**src/rtl/mips_multicycle_controller.sv**
```systemverilog
// Multicycle MIPS control FSM: sequences fetch/decode/execute/memory/writeback
// for R-type, lw, sw, beq, addi and j, and counts retired instructions.
module mips_multicycle_controller (
  input  logic        clk,
  input  logic        reset,
  input  logic [5:0]  opcode,
  input  logic [5:0]  funct,
  input  logic        zero,
  input  logic        mem_ready,
  output logic        mem_req,
  output logic        i_or_d,
  output logic        mem_write,
  output logic        ir_write,
  output logic        pc_en,
  output logic [1:0]  pc_src,
  output logic        alu_src_a,
  output logic [1:0]  alu_src_b,
  output logic [3:0]  alu_control,
  output logic        reg_dst,
  output logic        mem_to_reg,
  output logic        reg_write,
  output logic [3:0]  state,
  output logic        trap,
  output logic [31:0] instr_count
);

  typedef enum logic [3:0] {
    S_FETCH  = 4'd0,
    S_DECODE = 4'd1,
    S_MEMADR = 4'd2,
    S_MEMRD  = 4'd3,
    S_MEMWB  = 4'd4,
    S_MEMWR  = 4'd5,
    S_EXEC   = 4'd6,
    S_ALUWB  = 4'd7,
    S_BRANCH = 4'd8,
    S_ADDIEX = 4'd9,
    S_ADDIWB = 4'd10,
    S_JUMP   = 4'd11,
    S_TRAP   = 4'd12
  } state_t;

  localparam logic [5:0] OP_RTYPE = 6'b000000;
  localparam logic [5:0] OP_LW    = 6'b100011;
  localparam logic [5:0] OP_SW    = 6'b101011;
  localparam logic [5:0] OP_BEQ   = 6'b000100;
  localparam logic [5:0] OP_ADDI  = 6'b001000;
  localparam logic [5:0] OP_J     = 6'b000010;

  localparam logic [3:0] ALU_ADD = 4'b0010;
  localparam logic [3:0] ALU_SUB = 4'b0110;
  localparam logic [3:0] ALU_AND = 4'b0000;
  localparam logic [3:0] ALU_OR  = 4'b0001;
  localparam logic [3:0] ALU_SLT = 4'b0111;

  state_t      r_state;
  state_t      w_next;
  logic [31:0] r_instr_count;
  logic [3:0]  r_alu_hold;
  logic [3:0]  w_funct_alu;
  logic        w_funct_ok;
  logic        w_retire;

  // NOTE: sequential state uses non-blocking assignments so every register
  // samples the pre-edge values; reset here is synchronous to clk.
  always_ff @(posedge clk) begin
    if (reset) begin
      r_state       <= S_FETCH;
      r_instr_count <= 32'd0;
      r_alu_hold    <= 4'd0;
    end else begin
      r_state <= w_next;
      if (w_retire) r_instr_count <= r_instr_count + 32'd1;
      if (r_state == S_EXEC) r_alu_hold <= w_funct_alu;
    end
  end

  // NOTE: every always_comb output gets a default first so no latch is inferred.
  always_comb begin
    w_funct_ok  = 1'b1;
    w_funct_alu = 4'd0;
    case (funct)
      6'b100000: w_funct_alu = ALU_ADD;
      6'b100010: w_funct_alu = ALU_SUB;
      6'b100100: w_funct_alu = ALU_AND;
      6'b100101: w_funct_alu = ALU_OR;
      6'b101010: w_funct_alu = ALU_SLT;
      default:   w_funct_ok  = 1'b0;
    endcase
  end

  always_comb begin
    w_next   = r_state;
    w_retire = 1'b0;
    case (r_state)
      S_FETCH:  if (mem_ready) w_next = S_DECODE;
      S_DECODE: begin
        case (opcode)
          OP_RTYPE:     w_next = S_EXEC;
          OP_LW, OP_SW: w_next = S_MEMADR;
          OP_BEQ:       w_next = S_BRANCH;
          OP_ADDI:      w_next = S_ADDIEX;
          OP_J:         w_next = S_JUMP;
          default:      w_next = S_TRAP;
        endcase
      end
      S_MEMADR: w_next = (opcode == OP_SW) ? S_MEMWR : S_MEMRD;
      S_MEMRD:  if (mem_ready) w_next = S_MEMWB;
      S_MEMWR:  if (mem_ready) begin
        w_next   = S_FETCH;
        w_retire = 1'b1;
      end
      S_EXEC:   w_next = w_funct_ok ? S_ALUWB : S_TRAP;
      S_ADDIEX: w_next = S_ADDIWB;
      S_MEMWB, S_ALUWB, S_BRANCH, S_ADDIWB, S_JUMP: begin
        w_next   = S_FETCH;
        w_retire = 1'b1;
      end
      S_TRAP:   w_next = S_TRAP;
      // Unused codes recover to FETCH without counting a retirement.
      default:  w_next = S_FETCH;
    endcase
  end

  always_comb begin
    mem_req     = 1'b0;
    i_or_d      = 1'b0;
    mem_write   = 1'b0;
    ir_write    = 1'b0;
    pc_en       = 1'b0;
    pc_src      = 2'b00;
    alu_src_a   = 1'b0;
    alu_src_b   = 2'b00;
    alu_control = 4'd0;
    reg_dst     = 1'b0;
    mem_to_reg  = 1'b0;
    reg_write   = 1'b0;
    trap        = 1'b0;
    case (r_state)
      S_FETCH: begin
        mem_req     = 1'b1;
        alu_src_b   = 2'b01;
        alu_control = ALU_ADD;
        ir_write    = mem_ready;
        pc_en       = mem_ready;
      end
      S_DECODE: begin
        alu_src_b   = 2'b11;
        alu_control = ALU_ADD;
      end
      S_MEMADR, S_ADDIEX: begin
        alu_src_a   = 1'b1;
        alu_src_b   = 2'b10;
        alu_control = ALU_ADD;
      end
      S_MEMRD: begin
        mem_req = 1'b1;
        i_or_d  = 1'b1;
      end
      S_MEMWB: begin
        reg_write  = 1'b1;
        mem_to_reg = 1'b1;
      end
      S_MEMWR: begin
        mem_req   = 1'b1;
        i_or_d    = 1'b1;
        mem_write = 1'b1;
      end
      S_EXEC: begin
        alu_src_a   = 1'b1;
        alu_control = w_funct_alu;
      end
      S_ALUWB: begin
        reg_write   = 1'b1;
        reg_dst     = 1'b1;
        alu_control = r_alu_hold;
      end
      S_BRANCH: begin
        alu_src_a   = 1'b1;
        alu_control = ALU_SUB;
        pc_src      = 2'b01;
        pc_en       = zero;
      end
      S_ADDIWB: reg_write = 1'b1;
      S_JUMP: begin
        pc_src = 2'b10;
        pc_en  = 1'b1;
      end
      S_TRAP: trap = 1'b1;
      default: ;
    endcase
    if (reset) begin
      pc_en     = 1'b0;
      ir_write  = 1'b0;
      reg_write = 1'b0;
      mem_write = 1'b0;
      mem_req   = 1'b0;
    end
  end

  assign state       = r_state;
  assign instr_count = r_instr_count;

endmodule

```
**config.mk**
```make
export PLATFORM = asap7
export DESIGN_NAME = mips_multicycle_controller
export DESIGN_NICKNAME = d
export VERILOG_FILES = /design/src/rtl/mips_multicycle_controller.sv
export SDC_FILE = /design/constraint.sdc
export NUM_CORES = 1
export LEC_CHECK = 0
export BUFFER_PORTS_ARGS = -buffer_cell BUFx2_ASAP7_75t_R
export CORE_ASPECT_RATIO = 1.2
export CORE_MARGIN = 1
export CORE_UTILIZATION = 60
export CORNER = BC
export CTS_BUF_LIST = BUFx16f_ASAP7_75t_R
export DETAILED_ROUTE_END_ITERATION = 7
export HOLD_SLACK_MARGIN = 8.0
export PLACE_DENSITY_LB_ADDON = 0.05
export SETUP_SLACK_MARGIN = 20.0
export SLEW_MARGIN = 30
export SYNTH_ARGS = -nofsm -noshare
export SYNTH_HDL_FRONTEND = slang
export SYNTH_SLANG_ARGS = --single-unit
```
**constraint.sdc**
```tcl
# times in ps, capacitances in fF
create_clock -name clk -period 440 [get_ports clk]
set_input_delay 44 -clock clk [delete_from_list [all_inputs] [get_ports clk]]
set_output_delay 44 -clock clk [all_outputs]
set_load 1 [all_outputs]
```
==> flow_summary.yaml, run 1 <==
outcome:
  status: "complete, no violations"
final_layout:
  layout_commonest_cell: "BUFx2"
  area.sequential_um2: 11.4
  layout_common_cells: "68 x BUFx2, 47 x INVx1, 39 x DFFHQNx1"
  fin_cells: 464
  fillerInstances: 386
  area_delta_synth_final_pct: 15.7
  diodes: 0
  multi_input_area_um2: 25.6
  drive_gt1_share_pct: 39.4
  fin_nets: 414
die:
  start_util_pct: 61.9
  rows: 33
  die_w_um: 9.58
  dieArea_um2: 106
  coreArea_um2: 66.9
  ios: 70
  die_h_um: 11.1
synth:
  syn_area_um2: 41.4
  synthesis.nets: 366
  synth.avg_cell_area_um2: 0.118
  ys_seq_area_share_pct: 27.5
  ys_seq_elements: 39
  async_flop_share_pct: 0
  synthCells: 350
  ys_warn_count: 1
  netlist-cell-type-count: 32
  synth-main-ff-cell: "DFFHQNx1"
sta:
  setup_viol: 0
  setup_tns_ps: 0
  rsz0062_at_grt: "false"
  fin_crit_ps: 303
  final_hold_viol_count: 0
  worst_slew_pin_slew_ps: 156
  finalWorstSetupSlack_ps: 137
  finalCritPeriodShare_pct: 68.9
  drv_slew: 0
  relSlewSlack_pct: 51.4
  fin_worst_skew_ps: 2.52
  max_freq_ghz: 3.30
clock_tree:
  cts_root_buffer: "BUFx16f"
  clock_latency_ps: 32
  postCtsSetupBuffers: 0
  clock-sinks: 39
  htreeDepth: 2
  path_clk_slew_ps: 10
  cts_resized: 0
  cts_tree: "done"
  cts_hold_buffers: 0
  cts_inserted_buffers: 5
  max-clock-path-buffers: 2
critical_path:
  start_kind: "flip-flop"
  critPathCaptureType: "flip-flop"
  cp.required_ps: 461
  path_class: "flip-flop to flip-flop"
  worstPathArrival_ps: 324
  path_max_fanout: 24
placement:
  place.gp.congestion: 0.549
  placed_cells: 457
  dpl_worst_slack_ps: 141
  dp_hpwl_um: 630
  port_buffers: 68
flow_run:
  drv_cap: 0
detailed_routing:
  vias: 3399
  drtPass1Iterations: 4
  via_per_inst: 7.33
  drc: 0
  wirelength_um: 852
  wire_per_inst_um: 1.84
  drt_iter0_drc: 60
  antenna_left: 0
power:
  switching_share_pct: 33.8
  intPower_w: 0.000370
  p_sw_w: 0.000189
  p_per_area_mw_per_mm2: 11700
  p_clk_share_pct: 29.0
  vdd_drop_max_v: 0.00354
  power_leakage_nw: 29.8
  comb_power_share_pct: 38.0
  pwr-share-seq_pct: 33.0
grt:
  grt_max_degree: 25
  grt.total_usage_pct: 9.78
  grt_overflow: 0
  grt_pass1_vias: 3177
  grt_pass1_wl_um: 1370
worst_hold_path:
  hold_class: "input port to flip-flop"
-- synth_stat cells, types with 6 or more instances --
cell | n | area (µm²)
DFFHQNx1 | 39 | 11.4
NOR2x1 | 15 | 1.31
OR3x1 | 15 | 1.31
OR4x1 | 26 | 2.65
OAI21x1 | 14 | 1.63
NAND2x1 | 6 | 0.525
OA21x2 | 25 | 2.55
BUFx2 | 23 | 1.68
OR2x2 | 10 | 0.875
INVx1 | 47 | 2.06
AO21x1 | 9 | 0.787
AND4x1 | 14 | 1.43
AND3x1 | 28 | 2.45
AND5x1 | 7 | 0.816
AND2x2 | 16 | 1.40
OA31x2 | 13 | 2.84
OA211x2 | 6 | 0.700
-- critical path, cell delays in order, from the launching register on --
cell,delay (ps)
DFFHQNx1,63
INVx1,45
AO211x2,33
AO221x1,80
OA31x2,47
OA21x2,16
-- sequential cells by signal, summed over array words and instances (netlist names) --
| name | count |
|---|---|
| instr_count | 32 |
| state | 4 |
| r_alu_hold | 3 |
-- stage by stage --
stage                     total power [W]  util (%)  area (µm²)  hold slack [ps]
after detailed placement         0.000398      69.1        46.2             41.6
after global routing             0.000573      71.7        47.9             33.9
final                            0.000559      71.7        47.9             34.7
after CTS                        0.000558      71.7        47.9             33.7
after global placement           0.000397      69.1        46.2             41.3
after floorplan                  0.000359         -        41.4             39.4
-- path summary, 6_finish.rpt --
kind,from,endpoint,slack (ps),cells after the start
worst min-delay path,reset,state[0]$_SDFFE_PP0P_,35,2
worst max-delay path,state[3]$_SDFFE_PP0P_,instr_count[24]$_SDFFE_PP0P_,137,5
worst min register to register,instr_count[6]$_SDFFE_PP0P_,instr_count[6]$_SDFFE_PP0P_,42,1
worst max register to register,state[3]$_SDFFE_PP0P_,instr_count[24]$_SDFFE_PP0P_,137,5
-- per-layer routing --
layer	track usage (%)	wire length, µm	vias to the layer above
M7	0	0	-
M6	0	0	0
M5	3.50	32	0
M4	3.32	78	42
M3	21.1	438	212
M2	19.4	302	1794
M1	-	-	1351
-- power by group through the flow --
| stage | Combinational (W) | Clock [W] | Sequential [W] |
|---|---|---|---|
| finish | 0.000212 | 0.000162 | 0.000184 |
| CTS | 0.000212 | 0.000162 | 0.000184 |
| floorplan | 0.000200 | 0 | 0.000159 |
| global route | 0.000221 | 0.000167 | 0.000185 |
| detailed placement | 0.000211 | 0 | 0.000187 |
| global placement | 0.000211 | 0 | 0.000186 |
-- cell families after synthesis --
| kind of cell | after synthesis | synth area share, % |
|---|---|---|
| buf+inv | 78 | 10.6 |
| other cells | 1 | 0.106 |
| flops | 39 | 27.5 |
| compound gates | 85 | 27.5 |
| xor+xnor | 5 | 1.94 |
| simple gates | 142 | 32.3 |
-- final cells by class --
type                            instances  share of cell area, %
Tie cell                                1                 0.0912
Inverter                               50                   4.65
Clock buffer                            5                   3.35
Timing Repair Buffer                   69                   10.5
Multi-Input combinational cell        232                   53.4
Sequential cell                        39                   23.7
Tap cell                               66                   4.01
Clock inverter                          2                  0.243
Note: power is estimated with default switching activity, not from simulation.
==> inputs of run 2 (changes only) <==
CORE_UTILIZATION = 56   (was 60)
clock period = 320 ps   (was 440 ps; I/O delays follow)
==> run 2 against run 1 <==
- via count decreased by 1.1%
- final cell count increased by 1.7%
- first-iteration DRC count decreased by 10%
- clock skew decreased by 0.73 ps
- clock-buffer cell count unchanged
- power increased by 38%
- global-route usage decreased by 0.54 points
- non-clock buffer count increased by 7
- die area increased by 5.7%
- clock power increased by 33%
- critical path depth increased by 1
==> flow_summary.yaml, run 2 (synthesis gave the netlist of run 1 again) <==
outcome:
  status: "complete, no violations"
critical_path:
  crit_slowest_cell: "DFFHQNx1"
  slowest_delay_ps: 60
  r2r-start: "instr_count[7]$_SDFFE_PP0P_"
  start_kind: "flip-flop"
  reg2reg_depth: 5
  rr_endpoint: "instr_count[26]$_SDFFE_PP0P_"
  path_max_fanout: 10
  cpMostUsedCell: "AND2x2"
  r2r_slack_ps: 82
  worstPathArrival_ps: 217
  cp.required_ps: 288
  critPathCaptureType: "output port"
  crit_chain: "INVx2, AND2x2, AND2x2, AND4x1, AO221x1, BUFx2"
  startpoint: "state[1]$_SDFFE_PP0P_"
  path_class: "flip-flop to output port"
power:
  comb_power_share_pct: 43.7
  switching_share_pct: 33.2
  p_per_area_mw_per_mm2: 15900
  intPower_w: 0.000517
  p_clk_share_pct: 27.8
  p_sw_w: 0.000257
  vdd_drop_max_v: 0.00458
  pwr-share-seq_pct: 28.5
  power_leakage_nw: 30.5
clock_tree:
  cts_hold_buffers: 0
  clock_latency_ps: 31
  cts_root_buffer: "BUFx16f"
  cts_tree: "done"
  postCtsSetupBuffers: 0
  htreeDepth: 2
  clock-sinks: 39
  cts_inserted_buffers: 5
  path_clk_slew_ps: 8
  max-clock-path-buffers: 2
  cts_resized: 0
sta:
  fin_crit_ps: 249
  max_freq_ghz: 4.01
  worst_slew_pin_slew_ps: 117
  rsz0062_at_grt: "false"
  relSlewSlack_pct: 63.3
  setup_viol: 0
  final_hold_viol_count: 0
  drv_slew: 0
  setup_tns_ps: 0
  finalWorstSetupSlack_ps: 70.5
  fin_worst_skew_ps: 1.78
  finalCritPeriodShare_pct: 78.0
worst_hold_path:
  hp-start: "reset"
  hold-path-cell-count: 2
  whs_endpoint: "state[1]$_SDFFE_PP0P_"
  hold_class: "input port to flip-flop"
detailed_routing:
  drc: 0
  drt_iter0_drc: 54
  wirelength_um: 856
  route.m4.wl_um: 70
  via_per_inst: 7.12
  vias: 3362
  drt-m2-wl_um: 315
  wl_m3_um: 443
  wire_per_inst_um: 1.81
  drtPass1Iterations: 3
  topRoutingLayerUsed: "M5"
  antenna_left: 0
final_layout:
  fillerInstances: 430
  area_delta_synth_final_pct: 17.2
  drive_gt1_share_pct: 40.1
  layout_common_cells: "68 x BUFx2, 48 x INVx1, 39 x DFFHQNx1"
  postLayoutCellArea_um2: 48.5
  layout_commonest_cell: "BUFx2"
  fin_nets: 421
  largest_register_ffs: 32
  diodes: 0
placement:
  dpl_worst_slack_ps: 81.9
  port_buffers: 68
  dp_hpwl_um: 653
  place_area_um2: 46.9
  place.gp.congestion: 0.532
die:
  coreArea_um2: 71.4
  ios: 70
  die_h_um: 11.4
  die_w_um: 9.85
  start_util_pct: 58.0
  dieArea_um2: 113
  rows: 34
grt:
  grt_pass1_wl_um: 1420
  grt_pass1_vias: 3284
  grt.total_usage_pct: 9.24
  grt_overflow: 0
  grt_max_degree: 36
flow_run:
  drv_cap: 0
[run 2: final cells by class]
type                            count  area [µm²]  share of cell area (%)
Inverter                           50        2.23                    4.60
Timing Repair Buffer               76        5.66                    11.7
Clock buffer                        5        1.60                    3.30
Multi-Input combinational cell    232        25.6                    52.7
Tie cell                            1      0.0437                  0.0901
Clock inverter                      1      0.0437                  0.0901
Tap cell                           68        1.98                    4.09
Sequential cell                    39        11.4                    23.4
[run 2: power groups by stage]
stage / combinational, W / sequential (W) / clock (W)
finish: 0.000338 / 0.000221 / 0.000215
global route: 0.000352 / 0.000221 / 0.000221
CTS: 0.000338 / 0.000221 / 0.000217
detailed placement: 0.000336 / 0.000225 / 0
global placement: 0.000337 / 0.000225 / 0
floorplan: 0.000275 / 0.000218 / 0
[run 2: how the worst max path moves through the flow]
stage	to	slack, ps	cells past startpoint
6_report	alu_control[2]	71	6
5_1_grt	alu_control[2]	65	6
4_1_cts	alu_control[2]	72	6
3_5_place_dp	instr_count[23]$_SDFFE_PP0P_	82	5
3_3_place_gp	instr_count[23]$_SDFFE_PP0P_	85	5
2_1_floorplan	instr_count[21]$_SDFFE_PP0P_	100	6
[run 2: stage by stage]
stage | utilization [%] | total power, W | hold WS (ps) | std cells
floorplan | - | 0.000493 | 39.4 | 350
global placement | 65.7 | 0.000561 | 40.8 | 466
detailed placement | 65.7 | 0.000561 | 43.3 | 466
CTS | 68.0 | 0.000775 | 22.7 | 472
global route | 68.0 | 0.000795 | 23.1 | 472
finish | 68.0 | 0.000773 | 23.7 | 472
[run 2: critical path, delay by kind of cell (launching register included)]
| family | cells | cell delay (ps) |
|---|---|---|
| simple gates | 3 | 67 |
| compound gates | 1 | 17 |
| flops | 1 | 60 |
| buf+inv | 2 | 39 |
[run 2: per-layer routing]
layer,GRT usage (%),vias up
M3,20.0,176
M6,0,0
M5,2.77,0
M1,-,1364
M4,2.94,34
M2,18.9,1788
M7,0,-
